===== src/rtl/frac_pkg.sv =====
// Shared types and constants for the fractional-search sequencer.
package frac_pkg;

   localparam int BLK_ROWS = 8;
   localparam int ROW_W    = $clog2(BLK_ROWS);
   localparam int PIX_W    = 64;
   localparam int MV_W     = 3;

   typedef enum logic [2:0] {
      ST_IDLE,
      ST_FETCH,
      ST_DRAIN,
      ST_OUT,
      ST_FIN
   } state_t;

endpackage


===== src/rtl/frac_row_fetch.sv =====
// Row/block address generation for the two row memories, plus the
// read-strobe to engine input_ready alignment flop.
module frac_row_fetch
   import frac_pkg::*;
#(
   parameter int ADDR_W = 10,
   parameter int CNT_W  = 6
) (
   input  logic              clk,
   input  logic              reset,
   input  logic              load,
   input  logic [ADDR_W-1:0] base_addr,
   input  logic              fetch,
   input  logic              blk_next,
   output logic              mem_rd_en,
   output logic [ADDR_W-1:0] mem_rd_addr,
   output logic              eng_input_ready,
   output logic              last_row,
   output logic [CNT_W-1:0]  blk_idx
);

   logic [ADDR_W-1:0] base_q;
   logic [ROW_W-1:0]  row;

   always_ff @(posedge clk or negedge reset) begin
      if (!reset) begin
         base_q          <= '0;
         row             <= '0;
         blk_idx         <= '0;
         eng_input_ready <= 1'b0;
      end else begin
         eng_input_ready <= fetch;
         if (load) begin
            base_q  <= base_addr;
            row     <= '0;
            blk_idx <= '0;
         end else if (blk_next) begin
            blk_idx <= blk_idx + 1'b1;
            row     <= '0;
         end else if (fetch) begin
            row <= row + 1'b1;
         end
      end
   end

   // {blk_idx, row} is 8*b + r; the cast and add wrap modulo 2^ADDR_W
   always_comb begin
      mem_rd_en   = fetch;
      mem_rd_addr = fetch ? (base_q + ADDR_W'({blk_idx, row})) : '0;
      last_row    = (row == ROW_W'(BLK_ROWS - 1));
   end

endmodule


===== src/rtl/frac_search_ctrl.sv =====
// Sequencer for the quarter-pel fractional search engine: streams 8 row
// pairs per block, waits the engine latency, presents the mv on valid/ready.
module frac_search_ctrl
   import frac_pkg::*;
#(
   parameter int ADDR_W     = 10,
   parameter int CNT_W      = 6,
   parameter int RESULT_LAT = 1
) (
   input  logic              clk,
   input  logic              reset,
   input  logic              start,
   input  logic [ADDR_W-1:0] base_addr,
   input  logic [CNT_W-1:0]  num_blks,
   output logic              busy,
   output logic              done,
   output logic              mem_rd_en,
   output logic [ADDR_W-1:0] mem_rd_addr,
   input  logic [PIX_W-1:0]  filter_rd_data,
   input  logic [PIX_W-1:0]  ref_rd_data,
   output logic [PIX_W-1:0]  eng_filter_pix,
   output logic [PIX_W-1:0]  eng_ref_pix,
   output logic              eng_input_ready,
   input  logic [MV_W-1:0]   eng_mvx,
   input  logic [MV_W-1:0]   eng_mvy,
   output logic              res_valid,
   input  logic              res_ready,
   output logic [MV_W-1:0]   res_mvx,
   output logic [MV_W-1:0]   res_mvy,
   output logic [CNT_W-1:0]  res_blk_idx
);

   localparam int LAT_W = (RESULT_LAT < 1) ? 1 : $clog2(RESULT_LAT + 1);

   state_t            state, state_nx;
   logic [CNT_W-1:0]  nblk_q;
   logic [CNT_W-1:0]  blk_idx;
   logic [LAT_W-1:0]  drain_cnt;
   logic              load, fetch, blk_next;
   logic              last_row, last_blk, drain_end;

   assign eng_filter_pix = filter_rd_data;
   assign eng_ref_pix    = ref_rd_data;

   frac_row_fetch #(
      .ADDR_W (ADDR_W),
      .CNT_W  (CNT_W)
   ) u_row_fetch (
      .clk             (clk),
      .reset           (reset),
      .load            (load),
      .base_addr       (base_addr),
      .fetch           (fetch),
      .blk_next        (blk_next),
      .mem_rd_en       (mem_rd_en),
      .mem_rd_addr     (mem_rd_addr),
      .eng_input_ready (eng_input_ready),
      .last_row        (last_row),
      .blk_idx         (blk_idx)
   );

   always_ff @(posedge clk or negedge reset) begin
      if (!reset) state <= ST_IDLE;
      else        state <= state_nx;
   end

   // DRAIN lasts RESULT_LAT+1 cycles: the last input_ready cycle plus the latency
   always_ff @(posedge clk or negedge reset) begin
      if (!reset) begin
         nblk_q      <= '0;
         drain_cnt   <= '0;
         res_mvx     <= '0;
         res_mvy     <= '0;
         res_blk_idx <= '0;
      end else begin
         if (load) nblk_q <= num_blks;
         if (state == ST_DRAIN) drain_cnt <= drain_cnt + 1'b1;
         else                   drain_cnt <= '0;
         if (drain_end) begin
            res_mvx     <= eng_mvx;
            res_mvy     <= eng_mvy;
            res_blk_idx <= blk_idx;
         end
      end
   end

   assign drain_end = (state == ST_DRAIN) && (drain_cnt == LAT_W'(RESULT_LAT));
   assign last_blk  = (({1'b0, blk_idx} + (CNT_W + 1)'(1)) == {1'b0, nblk_q});

   always_comb begin
      state_nx  = state;
      load      = 1'b0;
      blk_next  = 1'b0;
      fetch     = (state == ST_FETCH);
      busy      = (state == ST_FETCH) || (state == ST_DRAIN) || (state == ST_OUT);
      done      = (state == ST_FIN);
      res_valid = (state == ST_OUT);
      case (state)
         ST_IDLE: begin
            if (start) begin
               load     = 1'b1;
               state_nx = (num_blks == '0) ? ST_FIN : ST_FETCH;
            end
         end
         ST_FETCH: if (last_row) state_nx = ST_DRAIN;
         ST_DRAIN: if (drain_end) state_nx = ST_OUT;
         ST_OUT: begin
            if (res_ready) begin
               if (last_blk) begin
                  state_nx = ST_FIN;
               end else begin
                  blk_next = 1'b1;
                  state_nx = ST_FETCH;
               end
            end
         end
         ST_FIN:  state_nx = ST_IDLE;
         default: state_nx = ST_IDLE;
      endcase
   end

endmodule


===== config.mk =====
export PLATFORM = ihp-sg13g2
export DESIGN_NAME = frac_search_ctrl
export DESIGN_NICKNAME = d
export VERILOG_FILES = /design/src/rtl/frac_pkg.sv /design/src/rtl/frac_row_fetch.sv /design/src/rtl/frac_search_ctrl.sv
export SDC_FILE = /design/constraint.sdc
export NUM_CORES = 1
export LEC_CHECK = 0
export BUFFER_PORTS_ARGS = -buffer_cell sg13g2_buf_2
export CORE_MARGIN = 20
export CORE_UTILIZATION = 43
export DETAILED_ROUTE_END_ITERATION = 10
export PLACE_DENSITY_LB_ADDON = 0.2
export SYNTH_ARGS = -nofsm -noshare
export SYNTH_HDL_FRONTEND = slang
export SYNTH_SLANG_ARGS = --single-unit

===== constraint.sdc =====
create_clock -name clk -period 3.81 [get_ports clk]
set_clock_uncertainty 0.2 [all_clocks]
set_input_delay 1.143 -clock clk [delete_from_list [all_inputs] [get_ports clk]]
set_output_delay 1.143 -clock clk [all_outputs]
set_load 0.05 [all_outputs]

==> results of run 1 <==
## final cells by class
class                   count  area [um^2]
clock buffers               9          131
clock inverters             6         32.7
fillers                   737         6750
inverters                   7         38.1
multi-input cells         192         2160
flip-flops and latches     42         2060
repair buffers             72          617
## final timing paths
kind / from / endpoint / slack [ps] / cells after the start
worst max register to register: u_row_fetch.blk_idx[1] / u_row_fetch.blk_idx[4] / 1860 / 8
worst min register to register: drain_cnt / drain_cnt / 80 / 1
worst min-delay path: drain_cnt / drain_cnt / 80 / 1
max in group asynchronous: reset / nblk_q[4] / 1870 / 4
worst max-delay path: state[0] / mem_rd_addr[8] / 900 / 8
min in group asynchronous: reset / res_blk_idx[3] / 1100 / 2
## cell usage in the layout, fill, tap and decap left out, drive strengths merged
cell and instances:
buf 81, dfrbpq 42, nor2 31, mux2 28, xnor2 20, o21ai 19
nand2 18, a21oi 15, inv 13, nand3 10, nand3b 7, nor4 5
nand2b 4, a22oi 4, xor2 4, nor3 4, and2 4, a221oi 3
a21o 3, or3 3, and3 3, nand4 2, or2 2, or4 2
and4 1
## critical path: stages, from the launching register on
cell and delay, ps:
dfrbpq_1 180, inv_1 70, nor2_1 110, nand2b_1 210
inv_1 230, nand2_1 130, nor4_1 130, or4_1 130
buf_2 150
## flip-flops by register name, indices dropped and copies added (netlist names), 3 cells and up
name                 cells
res_blk_idx              6
u_row_fetch.base_q      10
res_mvy                  3
res_mvx                  3
u_row_fetch.row          3
nblk_q                   6
state                    3
u_row_fetch.blk_idx      6
## metrics by stage
step	hold WS, ps	setup slack (ps)
floorplan	47.6	1080
global placement	74.6	1180
CTS	88.3	856
global route	97.4	663
finish	84.2	895
detailed placement	75.4	1120
## routing by layer
| layer | vias to the layer above | GRT usage | routed length [um] |
|---|---|---|---|
| Metal4 | 0 | 0.00869 | 266 |
| Metal5 | - | 0 | 0 |
| Metal1 | 1064 | - | - |
| Metal2 | 952 | 0.121 | 4400 |
| Metal3 | 77 | 0.0924 | 4360 |
## cell families after synthesis
logic type | count (synthesis) | synth area share
xor gates and xnor gates | 24 | 0.0649
DFF | 42 | 0.383
buffers and inverters | 150 | 0.213
and+or+nand+nor | 96 | 0.163
muxes | 28 | 0.0947
AOI/OAI and AO/OA | 44 | 0.0808
## power groups by stage
stage	clock (W)	sequential (W)	combinational (W)
finish	0.000197	0.000877	0.000875
detailed placement	0	0.000887	0.000883
floorplan	0	0.000883	0.000800
global placement	0	0.000883	0.000880
global route	0.000219	0.000896	0.000952
CTS	0.000204	0.000879	0.000887
==> metrics.csv, run 1 <==
stage,metric,value,unit
outcome,status,"complete, no violations",
synthesis,synth.distinct_cells,31,
clock_tree,clockBufferDepth,2,
finish,drive_gt1_frac,0.198,
drt,drt_first_iter_violations,84,
finish,nNetsFinal,478,
drt,wl_per_cell,27.5,um
die,ios,309,
synthesis,synth_common_cells,"buf_1 (137), dfrbpq_1 (42), nor2_1 (31)",
synthesis,syn-cell-area,5370,um^2
drt,drt_wl_total,9020,um
die,initial_utilization,0.455,
placed_design,dp_hpwl,7160,um
finish,finish.utilization,0.428,
synthesis,synth_top_area_share,0.383,
clock_tree,cts_hold_buf,0,
placed_design,placed_area,4880,um^2
synthesis,syn_inst,384,
synthesis,yosysSeqAreaShare,0.383,
finish,final_cells,328,
timing,min_period_over_period,0.765,
clock_tree,clockRootBuffer,buf_4,
power,power,0.00195,W
grt,grt_max_degree,9,
setup_path,start_kind,flop,
grt,grt_pass1_wl,14300,um
clock_tree,htreeDepth,3,
timing,finalCriticalPeriod,2910,ps
synthesis,synth.area.top_cells,"dfrbpq_1 (38%), buf_1 (19%), mux2_1 (9.5%), xnor2_1 (5.4%), nor2_1 (4.2%)",
power,switching_share,0.384,
synthesis,synth_fp_nets,538,
finish,fin_area,5040,um^2
die,design.die.area,23000,um^2
synthesis,synth.largest_area_cell,dfrbpq_1,
timing,drv_fanout,0,
finish,area_growth,-6.09,%
timing,final-setup-viol-count,0,
timing,hold_viol,0,
grt,grt_antenna_before_repair,0,
power,p_int,0.00120,W
clock_tree,clk_latency,230,ps
power,ir_drop,3670,uV
timing,max_slew.worst_pin.slew,326,ps
timing,rsz0062_at_grt,false,
finish,n_antenna_cell,0,
die,rows,28,
timing,report.final.slew_viol_count,0,
synthesis,yosys_warnings,1,
grt,grt_use_total,0.0545,
timing,fmax,0.343,GHz
drt,drcViolationCount,0,
synthesis,synth.most_common_cell,buf_1,
power,combPwrFrac,0.449,
drt,final_antenna_net_count,0,
setup_path,cp_data_arrival_time,1570,ps
timing,maxSlewHeadroom,0.870,
setup_path,cp_max_fo,8,
drt,num_vias,2093,
clock_tree,cts_buffers,9,
grt,grt_pass1_vias,2175,
run,max_cap_violations,0,
die,fp.dieW,152,um
setup_path,critPathKind,flop to primary output,
power,leakage,441,nW
clock_tree,cts_tree,built,
die,die_h,152,um
synthesis,syn_area_per_cell,14.0,um^2
setup_path,setup.worst_path.end_class,primary output,
synthesis,ys.flop_type,dfrbpq_1,
clock_tree,cts.sinks,42,
placed_design,placed_cells,313,
power,power.switching,0.000749,W
placed_design,io_buffers,52,
timing,fin_tns_setup,0,ps
power,p_per_area,387,nW/um^2
min_path,min_path_type,flop to flop,
power,clkPwrFrac,0.101,
drt,dr.pass1.iters,4,
setup_path,crit_required,2470,ps
clock_tree,cts_setup_buffers,0,
clock_tree,cts-resized-gates,0,
die,taps,0,
synthesis,synth-seq-cells,42,
drt,avgViaCountPerCell,6.38,
die,core_area,11800,um^2
clock_tree,clk_pin_slew,50,ps
grt,gr-total-overflow,0,
power,seqPwrFrac,0.450,
placed_design,place_congestion,0.526,
Note: power is estimated with default switching activity, not from simulation.
==> inputs of run 2 (changes only) <==
Settings changed: CORE_UTILIZATION 43 to 40.
Clock period 3.81 ns to 2.95 ns, I/O delays scaled along.
==> run 2 against run 1 <==
  * Sequential share of layout area fell by 0.059 points
  * Largest cell class unchanged
  * Total power rose by 29%
  * Flip-flop and latch count did not move
  * Worst hold slack got worse by 7.4 ps
  * First-iteration DRC count rose by 19%
  * Clock power rose by 29%
==> metrics.csv, run 2 (synthesis results as in run 1) <==
stage,metric,value,unit,change
clock_tree,cts-resized-gates,0,,unchanged
timing,finalCriticalPeriod,2660,ps,
timing,fmax,0.376,GHz,
timing,maxSlewHeadroom,0.822,,was 0.870
die,design.die.area,24300,um^2,was 23000 um^2
timing,drv_fanout,0,,unchanged
grt,grt_use_total,0.0511,,was 0.0545
timing,fin_tns_setup,0,ps,unchanged
timing,hold_viol,0,,unchanged
setup_path,reg2reg_to,u_row_fetch.blk_idx[4],,unchanged
die,initial_utilization,0.425,,was 0.455
setup_path,worstPathCellList,"a22oi_1, o21ai_1, nand4_1, a21oi_1, o21ai_1, mux2_1, nand3_1, buf_2",,"was inv_1, nor2_1, nand2b_1, inv_1, nand2_1, nor4_1, or4_1, buf_2"
setup_path,crit_family,compound AO/OA/AOI/OAI gates,,was simple AND/OR/NAND/NOR gates
outcome,status,"complete, no violations",,unchanged
grt,grt_max_degree,9,,unchanged
setup_path,crit_required,1870,ps,was 2470 ps
die,fp.dieW,156,um,was 152 um
grt,grt_pass1_wl,13700,um,was 14300 um
power,leakage,493,nW,was 441 nW
finish,final_cells,329,,was 328
die,taps,0,,unchanged
timing,report.final.slew_viol_count,0,,unchanged
setup_path,setup.worst_path.end_class,primary output,,unchanged
clock_tree,clk_latency,230,ps,about the same
grt,gr-total-overflow,0,,unchanged
clock_tree,cts.sinks,42,,unchanged
drt,num_vias,2126,,was 2093
clock_tree,cts_hold_buf,0,,unchanged
setup_path,start_kind,flop,,unchanged
drt,drt_first_iter_violations,100,,was 84
setup_path,cp_data_arrival_time,1580,ps,was 1570 ps
timing,max_slew.worst_pin.slew,446,ps,was 326 ps
clock_tree,cts_buffers,9,,unchanged
placed_design,dp_hpwl,7320,um,was 7160 um
finish,drive_gt1_frac,0.198,,about the same
setup_path,endpoint,mem_rd_addr[9],,was mem_rd_addr[8]
setup_path,critPathKind,flop to primary output,,unchanged
placed_design,io_buffers,52,,unchanged
die,core_area,12600,um^2,was 11800 um^2
setup_path,cp_num_cells,8,,unchanged
drt,dr.pass1.iters,4,,unchanged
power,p_per_area,500,nW/um^2,was 387 nW/um^2
setup_path,crit_buf_inv,1,,was 3
clock_tree,cts_tree,built,,unchanged
run,max_cap_violations,0,,unchanged
finish,largest_reg_flops,10,,unchanged
timing,final-setup-viol-count,0,,unchanged
placed_design,placed_cells,314,,was 313
die,ios,309,,unchanged
timing,rsz0062_at_grt,false,,unchanged
finish,area_growth,-5.95,%,was -6.09%
clock_tree,clockBufferDepth,2,,unchanged
power,ir_drop,4620,uV,was 3670 uV
clock_tree,clockRootBuffer,buf_4,,unchanged
setup_path,cp_common_cell,o21ai_1,,was inv_1
clock_tree,clk_pin_slew,50,ps,about the same
setup_path,cp_slowest_cell,dfrbpq_1,,was inv_1
finish,nFillCells,815,,was 737
setup_path,r2r_cells,8,,unchanged
die,rows,29,,was 28
drt,final_antenna_net_count,0,,unchanged
die,die_h,156,um,was 152 um
placed_design,place_congestion,0.494,,was 0.526
finish,nNetsFinal,479,,was 478
setup_path,cpPeakStageDelay,260,ps,was 230 ps
drt,drcViolationCount,0,,unchanged
grt,grt_pass1_vias,2196,,was 2175
setup_path,reg2reg_from,u_row_fetch.blk_idx[1],,unchanged
drt,wl_per_cell,27.8,um,was 27.5 um
setup_path,cp_max_fo,6,,was 8
timing,min_period_over_period,0.902,,
drt,avgViaCountPerCell,6.46,,was 6.38
drt,drt_wl_total,9140,um,was 9020 um
finish,final_cell_mix,"buf_2 (52), dfrbpq_1 (42), nor2_1 (31)",,unchanged
grt,grt_antenna_before_repair,0,,unchanged
clock_tree,htreeDepth,3,,unchanged
min_path,min_path_type,flop to flop,,unchanged
finish,regMostFlops,u_row_fetch.base_q,,unchanged
finish,layout_commonest_cell,buf_2,,unchanged
finish,n_antenna_cell,0,,unchanged
setup_path,cp-startpoint,u_row_fetch.row[1],,was state[0]
clock_tree,cts_setup_buffers,0,,unchanged
setup_path,r2r_slack,990,ps,was 1860 ps
## run 2: area by class of cell
| class | count | area, um^2 | share of cell area |
|---|---|---|---|
| Clock inverter | 6 | 32.7 | 0.00647 |
| Timing Repair Buffer | 73 | 624 | 0.124 |
| Multi-Input combinational cell | 192 | 2160 | 0.429 |
| Inverter | 7 | 38.1 | 0.00755 |
| Sequential cell | 42 | 2060 | 0.408 |
| Clock buffer | 9 | 131 | 0.0259 |
## run 2: how the worst min path moves through the flow
stage,start,end,slack [ps],cells after the start
2_1_floorplan,drain_cnt,drain_cnt,50,1
3_3_place_gp,drain_cnt,drain_cnt,70,1
3_5_place_dp,drain_cnt,drain_cnt,70,1
4_1_cts,drain_cnt,drain_cnt,80,1
5_1_grt,drain_cnt,drain_cnt,100,1
6_report,drain_cnt,drain_cnt,80,1
## run 2: through the flow
step	utilization	worst slack (ps)	power, W	instance area (um^2)	hold WS (ps)
3_3_place_gp	0.387	587	0.00228	4880	70.2
6_report	0.400	290	0.00252	5050	76.8
4_1_cts	0.400	272	0.00255	5050	82.9
5_1_grt	0.400	69.0	0.00267	5050	101
2_1_floorplan	-	474	0.00217	5370	47.6
3_5_place_dp	0.387	535	0.00229	4880	72.3
## run 2: worst register-to-register path, delay by kind of cell, from the launching register on
| kind | cells | stage delay [ps] |
|---|---|---|
| AOI/OAI and AO/OA | 2 | 430 |
| xor gates and xnor gates | 1 | 140 |
| buffers and inverters | 1 | 190 |
| DFF | 1 | 250 |
| muxes | 1 | 160 |
| and+or+nand+nor | 3 | 480 |
## run 2: power breakdown
group	switching, W	total, W	internal (W)
Clock	0.000136	0.000255	0.000118
Sequential	0.000123	0.00113	0.00101
Combinational	0.000715	0.00113	0.000419
## run 2: metal layers
metal	vias to the layer above	GRT usage	wire length [um]
Metal5	-	0	0
Metal4	0	0.00877	368
Metal3	75	0.0860	4340
Metal2	985	0.114	4430
Metal1	1066	-	-
==> inputs of run 3 (changes only) <==
Settings changed: BUFFER_PORTS_ARGS -buffer_cell sg13g2_buf_2 to unset, CORE_MARGIN 20 to 17, CORE_UTILIZATION 40 to 44, DONT_BUFFER_PORTS set to 1.
==> run 3 against run 2 <==
  * Total power fell by 5.1%
  * Sequential power up 4%
  * Setup slack lost 27 ps
  * Sequential share of layout area increased by 4.4 points
  * Via count fell by 11%
==> metrics.csv, run 3 (synthesis results as in run 1) <==
stage,metric,value,unit,change
outcome,status,"complete, no violations",,unchanged
finish,nFillCells,746,,was 815
finish,n_antenna_cell,0,,unchanged
power,power,0.00239,W,was 0.00252 W
timing,rsz0062_at_grt,false,,unchanged
clock_tree,cts_tree,built,,unchanged
placed_design,placed_cells,259,,was 314
grt,grt_busiest_layer,Metal2,,unchanged
setup_path,cp_slowest_cell,dfrbpq_1,,unchanged
setup_path,worstPathCellList,"a22oi_1, o21ai_1, nand4_1, a21oi_1, o21ai_1, mux2_1, nand3_1, buf_1",,"was a22oi_1, o21ai_1, nand4_1, a21oi_1, o21ai_1, mux2_1, nand3_1, buf_2"
setup_path,crit_buf_inv,1,,unchanged
placed_design,dp_hpwl,6630,um,was 7320 um
finish,drive_gt1_frac,0.0474,,was 0.198
clock_tree,cts.sinks,42,,unchanged
setup_path,start_kind,flop,,unchanged
setup_path,setup.worst_path.end_class,primary output,,unchanged
min_path,min_path_type,flop to flop,,unchanged
die,fp.dieW,144,um,was 156 um
drt,wl_metal3,4280,um,was 4340 um
finish,final_cells,274,,was 329
die,taps,0,,unchanged
drt,wl_metal2,4260,um,was 4430 um
clock_tree,cts_buffers,9,,unchanged
setup_path,critPathKind,flop to primary output,,unchanged
finish,layout_commonest_cell,dfrbpq_1,,was buf_2
setup_path,cp_max_fo,6,,unchanged
grt,grt_use_total,0.0574,,was 0.0511
setup_path,cp_num_cells,8,,unchanged
power,p_per_area,526,nW/um^2,was 500 nW/um^2
clock_tree,clockRootBuffer,buf_4,,unchanged
drt,wl_per_cell,32.1,um,was 27.8 um
finish,regMostFlops,u_row_fetch.base_q,,unchanged
timing,final-setup-viol-count,0,,unchanged
placed_design,place_congestion,0.496,,was 0.494
setup_path,crit_family,compound AO/OA/AOI/OAI gates,,unchanged
run,max_cap_violations,0,,unchanged
drt,drt_wl_total,8800,um,was 9140 um
timing,fmax,0.372,GHz,was 0.376 GHz
finish,nNetsFinal,424,,was 479
timing,fin_tns_setup,0,ps,unchanged
finish,largest_reg_flops,10,,unchanged
die,initial_utilization,0.461,,was 0.425
drt,dr.pass1.iters,4,,unchanged
grt,grt_pass1_vias,1998,,was 2196
drt,avgViaCountPerCell,6.91,,was 6.46
timing,max_slew.worst_pin.slew,451,ps,was 446 ps
finish,fin_area,4550,um^2,was 5050 um^2
drt,dr_wl_metal4,252,um,was 368 um
die,ios,309,,unchanged
setup_path,cpPeakStageDelay,250,ps,was 260 ps
grt,grt_max_degree,43,,was 9
finish,multi_input_area,2160,um^2,unchanged
timing,drv_fanout,0,,unchanged
clock_tree,htreeDepth,3,,unchanged
drt,num_vias,1894,,was 2126
drt,drcViolationCount,0,,unchanged
die,die_h,144,um,was 156 um
grt,grt_antenna_before_repair,0,,unchanged
grt,metal3_usage,0.0956,,was 0.0860
setup_path,cp_data_arrival_time,1600,ps,was 1580 ps
placed_design,placed_area,4390,um^2,was 4880 um^2
finish,regArea,2060,um^2,unchanged
clock_tree,cts_setup_buffers,0,,unchanged
grt,groute.layer.metal4.usage,0.00876,,was 0.00877
clock_tree,cts-resized-gates,0,,unchanged
grt,grt_pass1_wl,13400,um,was 13700 um
finish,area_growth,-15.1,%,was -5.95%
setup_path,cp_common_cell,o21ai_1,,unchanged
die,core_area,11600,um^2,was 12600 um^2
clock_tree,clockBufferDepth,2,,unchanged
die,rows,28,,was 29
timing,maxSlewHeadroom,0.820,,was 0.822
timing,min_period_over_period,0.911,,was 0.902
clock_tree,clk_latency,230,ps,about the same
timing,hold_viol,0,,unchanged
setup_path,r2r_cells,8,,unchanged
grt,gr-total-overflow,0,,unchanged
setup_path,crit_required,1870,ps,about the same
power,ir_drop,3530,uV,was 4620 uV
placed_design,io_buffers,0,,was 52
min_path,hold_path_depth,1,,unchanged
clock_tree,cts_hold_buf,0,,unchanged
timing,finalCriticalPeriod,2690,ps,was 2660 ps
clock_tree,clk_pin_slew,50,ps,about the same
die,design.die.area,20900,um^2,was 24300 um^2
grt,grt_util_metal2,0.131,,was 0.114
drt,drt_first_iter_violations,125,,was 100
timing,report.final.slew_viol_count,0,,unchanged
drt,final_antenna_net_count,0,,unchanged
finish,final_cell_mix,"dfrbpq_1 (42), nor2_1 (31), mux2_1 (28)",,"was buf_2 (52), dfrbpq_1 (42), nor2_1 (31)"
power,leakage,457,nW,was 493 nW
finish,finish.utilization,0.391,,was 0.400
-- run 3: worst register-to-register path: stages (launching register included) --
cell and delay, ps:
dfrbpq_1 260, buf_1 190, and3_2 200, nand3_1 180, xnor2_1 140, o21ai_1 200, a21oi_1 210, nand3_1 100
mux2_1 170
-- run 3: area by class of cell --
type / count / share of cell area
Inverter: 7 / 0.00837
Sequential cell: 42 / 0.452
Multi-Input combinational cell: 192 / 0.475
Clock buffer: 9 / 0.0287
Timing Repair Buffer: 18 / 0.0287
Clock inverter: 6 / 0.00717
-- run 3: path summary, 6_finish.rpt --
check | startpoint | to | slack [ps]
max | u_row_fetch.row[1] | mem_rd_addr[9] | 260
max reg2reg | u_row_fetch.blk_idx[1] | u_row_fetch.blk_idx[4] | 1010
min | drain_cnt | drain_cnt | 80
min reg2reg | drain_cnt | drain_cnt | 80
min in group asynchronous | reset | u_row_fetch.base_q[5] | 550
max in group asynchronous | reset | u_row_fetch.row[0] | 1960
-- run 3: report_power, final --
group | internal [W] | switching [W]
Clock | 0.000118 | 0.000136
Combinational | 0.000327 | 0.000644
Sequential | 0.00101 | 0.000158
-- run 3: layer usage --
metal / part of all wire / up-vias
Metal2: 0.48 / 870
Metal1: - / 959
Metal5: 0.00057 / -
Metal4: 0.029 / 2
Metal3: 0.49 / 63
-- run 3: stage by stage --
stage | hold slack, ps | setup WS, ps
after CTS | 78.1 | 251
after detailed placement | 64.7 | 516
after global placement | 70.8 | 548
after floorplan | 47.6 | 474
final | 77.4 | 263
after global routing | 89.8 | 87.4
